<file path="src/rtl/bist_pkg.sv">
// Shared BIST definitions: FSM states, per-width LFSR tap masks and the
// step function used by both the pattern LFSR and the signature MISR.
package bist_pkg;

  typedef enum logic [1:0] {
    ST_IDLE = 2'd0,
    ST_RUN  = 2'd1,
    ST_DONE = 2'd2
  } state_t;

  // Feedback taps per width, bit W-1 always included. A single extra tap is
  // used where a primitive trinomial exists; 8/12/13/14/16 need four taps.
  localparam logic [15:0] TAP_MASK [4:16] = '{
    16'h0009, 16'h0012, 16'h0021, 16'h0041, 16'h008E, 16'h0108, 16'h0204,
    16'h0402, 16'h0CA0, 16'h1B00, 16'h3500, 16'h4001, 16'h8805
  };

  function automatic logic [15:0] tap_mask(input int unsigned w);
    return (w >= 4 && w <= 16) ? TAP_MASK[w] : 16'h0009;
  endfunction

  function automatic logic [15:0] lfsr_step(input logic [15:0] s, input int unsigned w);
    logic fb;
    fb = ^(s & tap_mask(w));
    return {s[14:0], fb} & ~(16'hFFFF << w);
  endfunction

endpackage

</file>
<file path="src/rtl/buf_array_fi.sv">
// Buffer array under test with single-channel stuck-at injection.
// Latency: purely combinational, zero cycles.
// Backpressure: none; output always reflects the current inputs.
module buf_array_fi #(
  parameter int WIDTH = 4,
  parameter int SELW  = $clog2(WIDTH)
) (
  input  logic [WIDTH-1:0] pattern,
  input  logic             fault_en,
  input  logic [SELW-1:0]  fault_sel,
  input  logic             fault_val,
  output logic [WIDTH-1:0] response
);

  // An out-of-range select matches no channel, so nothing is injected.
  always_comb begin
    response = pattern;
    for (int i = 0; i < WIDTH; i++) begin
      if (fault_en && fault_sel == SELW'(i)) response[i] = fault_val;
    end
  end

endmodule

</file>
<file path="src/rtl/buf_array_bist.sv">
// LFSR/MISR BIST wrapper around the buffer array: FSM, pattern counter, LFSR, MISR.
// Latency: NPAT RUN cycles after start is sampled, then DONE.
// Backpressure: none; start is honoured only in IDLE or DONE, ignored in RUN.
module buf_array_bist
  import bist_pkg::*;
#(
  parameter int               WIDTH = 4,
  parameter int               NPAT  = 15,
  parameter logic [WIDTH-1:0] SEED  = WIDTH'(1)
) (
  input  logic                       clk,
  input  logic                       rst,
  input  logic                       start,
  input  logic                       fault_en,
  input  logic [$clog2(WIDTH)-1:0]   fault_sel,
  input  logic                       fault_val,
  output logic                       busy,
  output logic                       done,
  output logic [WIDTH-1:0]           pattern,
  output logic [WIDTH-1:0]           response,
  output logic [WIDTH-1:0]           signature
);

  localparam int SELW = $clog2(WIDTH);
  localparam int CNTW = $clog2(NPAT + 1);
  localparam logic [CNTW-1:0] CNT_LAST = CNTW'(NPAT - 1);

  state_t          state;
  logic [WIDTH-1:0] lfsr;
  logic [WIDTH-1:0] misr;
  logic [WIDTH-1:0] lfsr_nxt;
  logic [WIDTH-1:0] misr_nxt;
  logic [CNTW-1:0]  cnt;
  logic             fault_en_q;
  logic [SELW-1:0]  fault_sel_q;
  logic             fault_val_q;
  logic             enter_run;

  buf_array_fi #(
    .WIDTH (WIDTH),
    .SELW  (SELW)
  ) u_array (
    .pattern   (lfsr),
    .fault_en  (fault_en_q),
    .fault_sel (fault_sel_q),
    .fault_val (fault_val_q),
    .response  (response)
  );

  assign lfsr_nxt  = WIDTH'(lfsr_step(16'(lfsr), WIDTH));
  assign misr_nxt  = WIDTH'(lfsr_step(16'(misr), WIDTH)) ^ response;
  assign enter_run = start && (state != ST_RUN);

  assign busy      = (state == ST_RUN);
  assign done      = (state == ST_DONE);
  assign pattern   = lfsr;
  assign signature = misr;

  always_ff @(posedge clk) begin
    if (rst) begin
      state       <= ST_IDLE;
      lfsr        <= SEED;
      misr        <= '0;
      cnt         <= '0;
      fault_en_q  <= 1'b0;
      fault_sel_q <= '0;
      fault_val_q <= 1'b0;
    end else if (enter_run) begin
      // Every run starts from a clean seed so signatures are repeatable.
      state       <= ST_RUN;
      lfsr        <= SEED;
      misr        <= '0;
      cnt         <= '0;
      fault_en_q  <= fault_en;
      fault_sel_q <= fault_sel;
      fault_val_q <= fault_val;
    end else if (state == ST_RUN) begin
      lfsr <= lfsr_nxt;
      misr <= misr_nxt;
      cnt  <= cnt + CNTW'(1);
      if (cnt == CNT_LAST) state <= ST_DONE;
    end
  end

endmodule

</file>
<file path="config.mk">
export PLATFORM = asap7
export DESIGN_NAME = buf_array_bist
export DESIGN_NICKNAME = d
export VERILOG_FILES = /design/src/rtl/bist_pkg.sv /design/src/rtl/buf_array_fi.sv /design/src/rtl/buf_array_bist.sv
export SDC_FILE = /design/constraint.sdc
export NUM_CORES = 1
export LEC_CHECK = 0
export BUFFER_PORTS_ARGS = -buffer_cell BUFx2_ASAP7_75t_R
export CORE_UTILIZATION = 50
export CORNER = TC
export CTS_CLUSTER_DIAMETER = 8
export DETAILED_ROUTE_END_ITERATION = 8
export GPL_ROUTABILITY_DRIVEN = 0
export GPL_TIMING_DRIVEN = 0
export PLACE_DENSITY = 0.81
export RECOVER_POWER = 100
export SLEW_MARGIN = 10
export SYNTH_ARGS = -nofsm -noshare
export SYNTH_HDL_FRONTEND = slang
export SYNTH_SLANG_ARGS = --single-unit
</file>
<file path="constraint.sdc">
# times in ps, capacitances in fF
create_clock -name clk -period 241 [get_ports clk]
set_input_delay 12.05 -clock clk [delete_from_list [all_inputs] [get_ports clk]]
set_output_delay 12.05 -clock clk [all_outputs]
set_load 5 [all_outputs]
</file>
==> flow_summary.yaml, run 1 <==
floorplanning:
  placementRows: 19
  io-pin-count: 21
  dieHeight_um: 7.238
  fp.dieArea_um2: 52.39
  die_x_extent_um: 7.238
  core_area_um2: 26.59
  initial_core_utilization_pct: 51.59
detailed_routing:
  routed_via_density: 6.011
  route.m4.wl_um: 28
  dr_wl_m3_um: 120
  dr.max_layer_used: "M5"
  routedWlPerCell_um: 1.452
  num_vias: 1064
  drt-initial-drc-count: 8
  firstDrtPassIters: 2
  detail_route.wirelength_um: 257
  final_antenna_net_count: 0
  drc: 0
  wl_m2_um: 100
critical_path:
  largest_fanout_on_the_critical_path: 5
  critical_path.cell_chain: "NOR2x1 -> AND3x1 -> NOR2x2 -> BUFx3"
  logic_depth_of_the_worst_register_to_register_path: 6
  crit_end: "response[2]"
  critPathCaptureType: "output port"
  regToRegEndpoint: "signature[0]$_SDFFE_PP0P_"
  r2r_slack_ps: 10
  critical_path.startpoint: "fault_en_q$_SDFFE_PP0P_"
  critical_path.reg2reg.startpoint: "state[1]$_SDFFE_PP0P_"
  crit_path_max_cell_delay_ps: 79
  cp_slowest_cell: "DFFHQNx2_ASAP7_75t_R"
  worstPathArrival_ps: 228
  crit_type: "reg2out"
  crit_required_ps: 229
  timing.critical_path.from_type: "flip-flop"
power_and_ir_drop:
  p_per_area_nw_per_um2: 10750
  internal_power_mw: 0.1272
  clkPwrFrac_pct: 21.3
  switching_share_pct: 30.47
  flop_pwr_share_pct: 54.3
  total_leakage_power_nw: 15.58
  vdd_drop_max_uv: 4472
  comb_power_share_pct: 24.4
  power.net_switching_mw: 0.05575
  total_power_mw: 0.1830
synthesis:
  synth.yosys.warnings: 1
  synth-compound-area-share_pct: 17.96
  synth_comb_area_leader: "simple AND/OR/NAND/NOR gates"
  synthDominantAreaCellType: "DFFHQNx1_ASAP7_75t_R"
  postSynthAreaPerCell_um2: 0.1259
  netlist-cell-type-count: 33
  synthDominantCellAreaShare_pct: 38.26
  synth_xor_area_share_pct: 2.338
  synth.net_count: 116
  mapped_area_um2: 13.72
  post_synth_and_or_nand_nor_area_fraction_pct: 32.20
  synth_area_leaders: "DFFHQNx1_ASAP7_75t_R 38%, OA211x2_ASAP7_75t_R 6.8%, OR3x1_ASAP7_75t_R 6.4%"
  postSynthCellCount: 109
  synth_adder_area_share_pct: 0
  postSynthRegisterBits: 18
  yosysSeqAreaShare_pct: 38.26
global_routing:
  grt-ovfl-total: 0
  pin_count_of_the_biggest_net_entering_global_routing: 11
  gr-usage-all-layers_pct: 6.177
  grt_pass1_wl_um: 409
  grt_pass1_vias: 1002
clock_network:
  clk_root_buffer_cell: "BUFx2_ASAP7_75t_R"
  h_tree_levels: 1
  clk_transition_reported_paths_ps: 30
  clk_latency_ps: 45
  clock_sinks: 18
  tritoncts: "done"
  cts_buffer_depth: 2
  inserted_clock_buffers: 3
layout:
  drive_above_1_share_pct: 47.48
  area.growth.synth_to_final_pct: 24.02
  layout_common_cells: "28 x BUFx2_ASAP7_75t_R, 16 x DFFHQNx1_ASAP7_75t_R, 13 x INVx1_ASAP7_75t_R"
  layout.nets: 148
  layout.cell_area.non_filler_um2: 17.01
  layout_commonest_cell: "BUFx2_ASAP7_75t_R"
  antenna-diode-count: 0
run:
  max_cap_viol_count: 0
place:
  dp_hpwl_um: 196.6
  numPortBuffers: 20
  post_dp_cell_area_um2: 16.29
sta:
  report.final.hold_viol_count: 0
  worst_slew_pin_slew_ps: 55.50
  max_slew_margin_pct: 82.66
  final_max_slew_viol_count: 0
  grt_setup_unrepaired: "yes"
  report.final.setup_viol: 0
  post-route-min-period_ps: 240.2
  maxClockFrequency_mhz: 4163
  finalClockSkew_ps: 3.514
  fin_crit_sh_pct: 99.67
hold_path:
  min-delay-path-class: "in2reg"
outcome:
  outcome: "complete, no violations"
## stage by stage
stage	hold slack, ps	setup TNS [ps]	utilization (%)	worst slack (ps)	instances
2_1_floorplan	31.19	0	-	22.87	109
3_3_place_gp	47.66	0	61.24	14.17	167
3_5_place_dp	48.13	0	61.24	10.88	167
4_1_cts	11.80	0	63.54	0.9486	175
5_1_grt	8.609	-7.500	63.98	-4.708	177
6_report	10.56	0	63.98	0.8072	177
## Yosys cell counts (all sizes together)
library cell,instances
OR5,1
BUF,5
AND4,4
OA21,1
OA31,1
AND3,7
AND5,1
OAI21,2
NAND3,1
AOI21,4
OA211,8
AO21,4
XOR2,1
NAND2,4
DFFHQN,18
AND2,5
INV,17
OR3,12
OR2,3
NOR2,7
OR4,1
XNOR2,1
AO221,1
## area by class of cell
class,count,area [µm²]
inverters,17,0.8311
well taps,38,1.108
flip-flops and latches,18,5.278
fillers,161,9.579
clock buffers,3,0.2187
multi-input cells,69,7.144
repair buffers,27,2.056
plain buffers,5,0.3791
## registers in the layout, indices dropped and copies added, names as in the netlist
| signal | flops |
|---|---|
| cnt | 4 |
| pattern | 4 |
| signature | 4 |
| fault_sel_q | 2 |
| state | 2 |
| fault_en_q | 1 |
| fault_val_q | 1 |
## power by group through the flow
stage,clock network [mW],logic (mW),registers (mW)
after floorplan,0,0.0327,0.103
after global placement,0,0.0411,0.103
after detailed placement,0,0.0417,0.103
after CTS,0.0393,0.0434,0.0995
after global routing,0.0421,0.0463,0.0995
final,0.0390,0.0446,0.0994
## metal layers
metal  track usage, %  vias to the layer above
M7                  0                        -
M6                  0                        0
M5              2.575                        0
M4              2.518                       10
M3              12.17                       66
M2              13.05                      555
M1                  -                      433
## what timing repair did
action	in CTS	in global routing
setup buffers	0	2
pin swaps	1	0
hold endpoints to repair	5	0
setup endpoints to repair	1	5
resized for setup	2	4
gates cloned	0	0
hold buffers	5	0
## cells by family after synthesis
group,count (synthesis)
AOI/OAI and AO/OA,21
xor gates and xnor gates,2
buffers and inverters,22
DFF,18
and+or+nand+nor,46
## worst min-delay path by stage
stage                     cells past startpoint  slack [ps]    startpoint                           to
after CTS                                     3          12  fault_sel[1]  fault_sel_q[1]$_SDFFE_PP0P_
after detailed placement                      2          48  fault_sel[1]  fault_sel_q[1]$_SDFFE_PP0P_
after floorplan                               1          31         start        state[0]$_SDFFE_PP0P_
final                                         3          11  fault_sel[0]  fault_sel_q[0]$_SDFFE_PP0P_
after global placement                        2          48      fault_en      fault_en_q$_SDFFE_PP0P_
after global routing                          3           9      fault_en      fault_en_q$_SDFFE_PP0P_
## worst max-delay path, delay by kind of cell (launching register included)
kind | cells | cell delay [ps]
and+or+nand+nor | 3 | 76
DFF | 1 | 79
buffers and inverters | 1 | 26
Note: power is estimated with default switching activity, not from simulation.
==> run 2: changes to the inputs <==
--- a/config.mk
+++ b/config.mk
@@ -6,13 +6,15 @@
 export NUM_CORES = 1
 export LEC_CHECK = 0
 export BUFFER_PORTS_ARGS = -buffer_cell BUFx2_ASAP7_75t_R
-export CORE_UTILIZATION = 50
+export CELL_PAD_IN_SITES_DETAIL_PLACEMENT = 0
+export CELL_PAD_IN_SITES_GLOBAL_PLACEMENT = 1
+export CORE_UTILIZATION = 42
 export CORNER = TC
 export CTS_CLUSTER_DIAMETER = 8
 export DETAILED_ROUTE_END_ITERATION = 8
 export GPL_ROUTABILITY_DRIVEN = 0
 export GPL_TIMING_DRIVEN = 0
-export PLACE_DENSITY = 0.81
+export PLACE_DENSITY = 0.86
 export RECOVER_POWER = 100
 export SLEW_MARGIN = 10
 export SYNTH_ARGS = -nofsm -noshare
==> run 2 against run 1 <==
  * Global-route usage shrank 0.36 points
  * Clock skew grew 0.18 ps
  * Wire length grew 6.2%
  * Clock power grew 27%
  * Combinational power grew 4%
  * Worst hold slack lost 0.66 ps
  * Largest cell class unchanged
==> flow_summary.yaml, run 2 (synthesis results as in run 1) <==
outcome:
  outcome: "complete, no violations"
clock_network:
  inserted_clock_buffers: 3
  clock_sinks: 18
  cts_buffer_depth: 2
  h_tree_levels: 1
  clk_root_buffer_cell: "BUFx2_ASAP7_75t_R"
  clk_transition_reported_paths_ps: 33
  tritoncts: "done"
  clk_latency_ps: 46
layout:
  multi_input_area_um2: 7.261
  layout.cell_area.non_filler_um2: 17.57
  layout.nets: 150
  area.growth.synth_to_final_pct: 28.05
  layout_commonest_cell: "BUFx2_ASAP7_75t_R"
  layout_common_cells: "29 x BUFx2_ASAP7_75t_R, 15 x DFFHQNx1_ASAP7_75t_R, 11 x INVx1_ASAP7_75t_R"
  fin_util_pct: 57.38
  antenna-diode-count: 0
  filler_cell_count: 157
  seq_area_um2: 5.293
  drive_above_1_share_pct: 52.11
floorplanning:
  die_x_extent_um: 7.715
  core_area_um2: 30.62
  placementRows: 20
  dieHeight_um: 7.715
  fp.dieArea_um2: 59.52
  io-pin-count: 21
  initial_core_utilization_pct: 44.81
global_routing:
  grt-ovfl-total: 0
  grt_pass1_wl_um: 440
  pin_count_of_the_biggest_net_entering_global_routing: 11
  gr-usage-all-layers_pct: 5.815
  grt_pass1_vias: 1002
sta:
  report.final.setup_viol: 0
  report.final.hold_viol_count: 0
  worst_slew_pin_slew_ps: 58.01
  maxClockFrequency_mhz: 4246
  fin_crit_sh_pct: 97.72
  grt_setup_unrepaired: "yes"
  finalClockSkew_ps: 3.697
  max_slew_margin_pct: 81.87
  final_worst_path_setup_slack_ps: 5.491
  holdWs_ps: 9.893
  final_max_slew_viol_count: 0
  post-route-min-period_ps: 235.5
power_and_ir_drop:
  flop_pwr_share_pct: 51.0
  clkPwrFrac_pct: 25.3
  internal_power_mw: 0.1361
  switching_share_pct: 30.52
  vdd_drop_max_uv: 5759
  power.net_switching_mw: 0.05978
  total_power_mw: 0.1959
  p_per_area_nw_per_um2: 11150
  total_leakage_power_nw: 16.35
  comb_power_share_pct: 23.7
place:
  dp_hpwl_um: 200.3
  place_ws_ps: 13.03
  numPortBuffers: 20
  post_dp_cell_area_um2: 16.34
detailed_routing:
  routed_via_density: 5.951
  num_vias: 1083
  firstDrtPassIters: 2
  detail_route.wirelength_um: 273
  final_antenna_net_count: 0
  routedWlPerCell_um: 1.500
  drt-initial-drc-count: 44
  drc: 0
hold_path:
  whs_path_depth: 3
  min-delay-path-class: "in2reg"
critical_path:
  r2r_slack_ps: 9
  crit_type: "reg2out"
  crit_required_ps: 229
  critPathCaptureType: "output port"
  timing.critical_path.from_type: "flip-flop"
  largest_fanout_on_the_critical_path: 5
  worstPathArrival_ps: 223
  logic_depth_of_the_worst_register_to_register_path: 5
run:
  max_cap_viol_count: 0
[run 2: changes by cell type in the layout (fill, tap and decap cells not counted)]
| cell | before | now |
|---|---|---|
| NOR2x2_ASAP7_75t_R | 1 | 2 |
| BUFx6f_ASAP7_75t_R | 0 | 1 |
| DFFHQNx1_ASAP7_75t_R | 16 | 15 |
| INVx1_ASAP7_75t_R | 13 | 11 |
| NOR2x1_ASAP7_75t_R | 6 | 5 |
| INVx2_ASAP7_75t_R | 2 | 4 |
| BUFx4f_ASAP7_75t_R | 0 | 1 |
| NAND2x2_ASAP7_75t_R | 0 | 1 |
| BUFx2_ASAP7_75t_R | 28 | 29 |
| NAND2x1_ASAP7_75t_R | 4 | 3 |
| DFFHQNx2_ASAP7_75t_R | 2 | 3 |
[run 2: what timing repair did]
action                                  4_1_cts  5_1_grt
hold endpoints to repair                      5        0
hold buffers                                  5        0
setup buffers                                 0        4
endpoints found under the setup margin        3        5
gates resized for setup                       6        5
pin swaps                                     1        2
[run 2: metrics by stage]
stage               TNS (ps)  instances
global route          -3.232        182
floorplan                  0        109
global placement           0        169
finish                     0        182
CTS                        0        178
detailed placement         0        169
[run 2: layout make-up]
cell class | instances | area share [%]
timing repair buffer | 29 | 12.95
buffer | 5 | 2.158
clock buffer | 4 | 1.909
inverter | 17 | 4.896
multi-input combinational | 69 | 41.33
tap | 40 | 6.639
sequential | 18 | 30.12
[run 2: final timing paths]
path / start / to
max: fault_sel_q[1]$_SDFFE_PP0P_ / response[3]
min: fault_en / fault_en_q$_SDFFE_PP0P_
max reg2reg: fault_en_q$_SDFFE_PP0P_ / signature[0]$_SDFFE_PP0P_
min reg2reg: state[1]$_SDFFE_PP0P_ / state[1]$_SDFFE_PP0P_
[run 2: power by group through the flow]
stage               sequential, mW  clock [mW]  combinational [mW]
floorplan                    0.103           0              0.0327
global placement             0.103           0              0.0414
detailed placement           0.103           0              0.0416
CTS                         0.0997      0.0502              0.0441
global route                 0.100      0.0525              0.0483
finish                       0.100      0.0495              0.0464
[run 2: per-layer routing]
| metal | GRT usage [%] | vias to the layer above | wire (µm) |
|---|---|---|---|
| M1 | - | 438 | - |
| M6 | 0 | 0 | 0 |
| M5 | 1.931 | 0 | 6 |
| M2 | 13.52 | 582 | 109 |
| M4 | 2.453 | 8 | 27 |
| M3 | 10.70 | 55 | 130 |
| M7 | 0 | - | 0 |
[run 2: worst max-delay path, cell delays in order, from the launching register on]
cell	delay [ps]
DFFHQNx2_ASAP7_75t_R	81
NOR2x2_ASAP7_75t_R	19
AND3x1_ASAP7_75t_R	30
AOI21x1_ASAP7_75t_R	17
BUFx3_ASAP7_75t_R	29
==> run 3: changes to the inputs <==
==> constraint.sdc (replaced) <==
# times in ps, capacitances in fF
create_clock -name clk -period 241 [get_ports clk]
set_input_delay 12.05 -clock clk [delete_from_list [all_inputs] [get_ports clk]]
set_output_delay 12.05 -clock clk [all_outputs]
set_load 10 [all_outputs]
==> run 3 against run 2 <==
  * Worst hold slack got worse by 0.59 ps
  * Setup slack worse by 2.8 ps
  * Sequential share of layout area decreased by 0.60 points
  * Clock power about the same
==> flow_summary.yaml, run 3 (synthesis results as in run 1) <==
outcome:
  outcome: "complete, no violations"
detailed_routing:
  num_vias: 1081
  routed_via_density: 5.875
  final_antenna_net_count: 0
  firstDrtPassIters: 2
  drc: 0
  dr_wl_m3_um: 130
  routedWlPerCell_um: 1.478
  wl_m2_um: 110
  detail_route.wirelength_um: 272
  drt-initial-drc-count: 40
  route.m4.wl_um: 25
power_and_ir_drop:
  switching_share_pct: 32.88
  comb_power_share_pct: 27.5
  power.net_switching_mw: 0.06770
  flop_pwr_share_pct: 48.4
  internal_power_mw: 0.1382
  total_leakage_power_nw: 17.14
  vdd_drop_max_uv: 5833
  p_per_area_nw_per_um2: 11520
  clkPwrFrac_pct: 24.1
  total_power_mw: 0.2059
run:
  max_cap_viol_count: 0
global_routing:
  grt_pass1_wl_um: 442
  grt-ovfl-total: 0
  pin_count_of_the_biggest_net_entering_global_routing: 11
  grt_pass1_vias: 1012
  gr-usage-all-layers_pct: 5.815
layout:
  area.growth.synth_to_final_pct: 30.28
  layout.nets: 152
  drive_above_1_share_pct: 51.39
  antenna-diode-count: 0
  layout_commonest_cell: "BUFx2_ASAP7_75t_R"
  layout_common_cells: "27 x BUFx2_ASAP7_75t_R, 16 x DFFHQNx1_ASAP7_75t_R, 11 x INVx1_ASAP7_75t_R"
  final-instance-count-excl-fill: 184
clock_network:
  clock_sinks: 18
  clk_root_buffer_cell: "BUFx2_ASAP7_75t_R"
  cts_buffer_depth: 2
  inserted_clock_buffers: 3
  clk_transition_reported_paths_ps: 33
  h_tree_levels: 1
  clk_latency_ps: 46
  tritoncts: "done"
sta:
  fin_crit_sh_pct: 98.89
  final_max_slew_viol_count: 0
  report.final.setup_viol: 0
  holdWs_ps: 9.307
  grt_setup_unrepaired: "yes"
  worst_slew_pin_slew_ps: 58.00
  maxClockFrequency_mhz: 4196
  max_slew_margin_pct: 81.87
  finalClockSkew_ps: 3.581
  report.final.hold_viol_count: 0
  post-route-min-period_ps: 238.3
critical_path:
  crit_required_ps: 229
  critical_path.startpoint: "fault_sel_q[1]$_SDFFE_PP0P_"
  critPathCaptureType: "output port"
  crit_type: "reg2out"
  timing.critical_path.from_type: "flip-flop"
  worstPathArrival_ps: 226
  critical_path.reg2reg.startpoint: "state[1]$_SDFFE_PP0P_"
  largest_fanout_on_the_critical_path: 5
  r2r_slack_ps: 9
hold_path:
  min-delay-path-class: "in2reg"
  worstHoldStart: "fault_sel[0]"
floorplanning:
  fp.dieArea_um2: 59.52
  placementRows: 20
  core_area_um2: 30.62
  dieHeight_um: 7.715
  io-pin-count: 21
  die_x_extent_um: 7.715
  initial_core_utilization_pct: 44.81
place:
  dp_hpwl_um: 200.3
  numPortBuffers: 20
  placedCellCount: 169
run 3: cell types whose count changed in the layout (fill, tap and decap cells not counted), sizes merged:
cell | previous run | this run
BUF | 38 | 40
run 3: cell type report:
class,instances,area [µm²]
Buffer,5,0.3791
Clock buffer,4,0.3353
Fill cell,161,12.74
Inverter,17,0.8602
Multi-Input combinational cell,69,7.203
Sequential cell,18,5.278
Tap cell,40,1.166
Timing Repair Buffer,31,2.654
run 3: power by group through the flow:
stage / sequential, mW / clock, mW / combinational (mW)
2_1_floorplan: 0.103 / 0 / 0.0403
3_3_place_gp: 0.103 / 0 / 0.0490
3_5_place_dp: 0.103 / 0 / 0.0492
4_1_cts: 0.0997 / 0.0502 / 0.0533
5_1_grt: 0.0999 / 0.0525 / 0.0585
6_report: 0.0996 / 0.0497 / 0.0566
run 3: per-stage QoR:
step / setup slack [ps] / cell area [µm²] / utilization [%] / TNS (ps)
CTS: -2.344 / 17.41 / 56.86 / -2.344
finish: 2.663 / 17.88 / 58.38 / 0
floorplan: 4.062 / 13.72 / - / 0
global route: -5.682 / 17.88 / 58.38 / -12.34
detailed placement: 13.03 / 16.34 / 53.38 / 0
global placement: 12.10 / 16.34 / 53.38 / 0
run 3: critical path, stage by stage (launching register included):
cell                  delay [ps]
DFFHQNx1_ASAP7_75t_R          77
NOR2x1_ASAP7_75t_R            29
AND3x1_ASAP7_75t_R            26
AOI21x1_ASAP7_75t_R           19
BUFx6f_ASAP7_75t_R            27
run 3: timing repair:
| action | 4_1_cts | 5_1_grt |
|---|---|---|
| endpoints found under the hold margin | 5 | 0 |
| hold buffers | 5 | 0 |
| pin swaps | 0 | 2 |
| endpoints found under the setup margin | 5 | 5 |
| setup buffers | 1 | 5 |
| resized for setup | 13 | 3 |
run 3: path summary, 6_finish.rpt:
check / endpoint / depth (start not counted)
setup / recovery: response[3] / 4
hold / removal: fault_sel_q[0]$_SDFFE_PP0P_ / 3
setup reg to reg: signature[0]$_SDFFE_PP0P_ / 6
hold reg to reg: state[1]$_SDFFE_PP0P_ / 1
run 3: layer usage:
| layer | GRT usage (%) | part of all wire [%] |
|---|---|---|
| M7 | 0 | 0 |
| M6 | 0 | 0 |
| M5 | 1.931 | 2.2 |
| M4 | 2.453 | 9.2 |
| M3 | 10.76 | 48 |
| M2 | 13.46 | 40 |
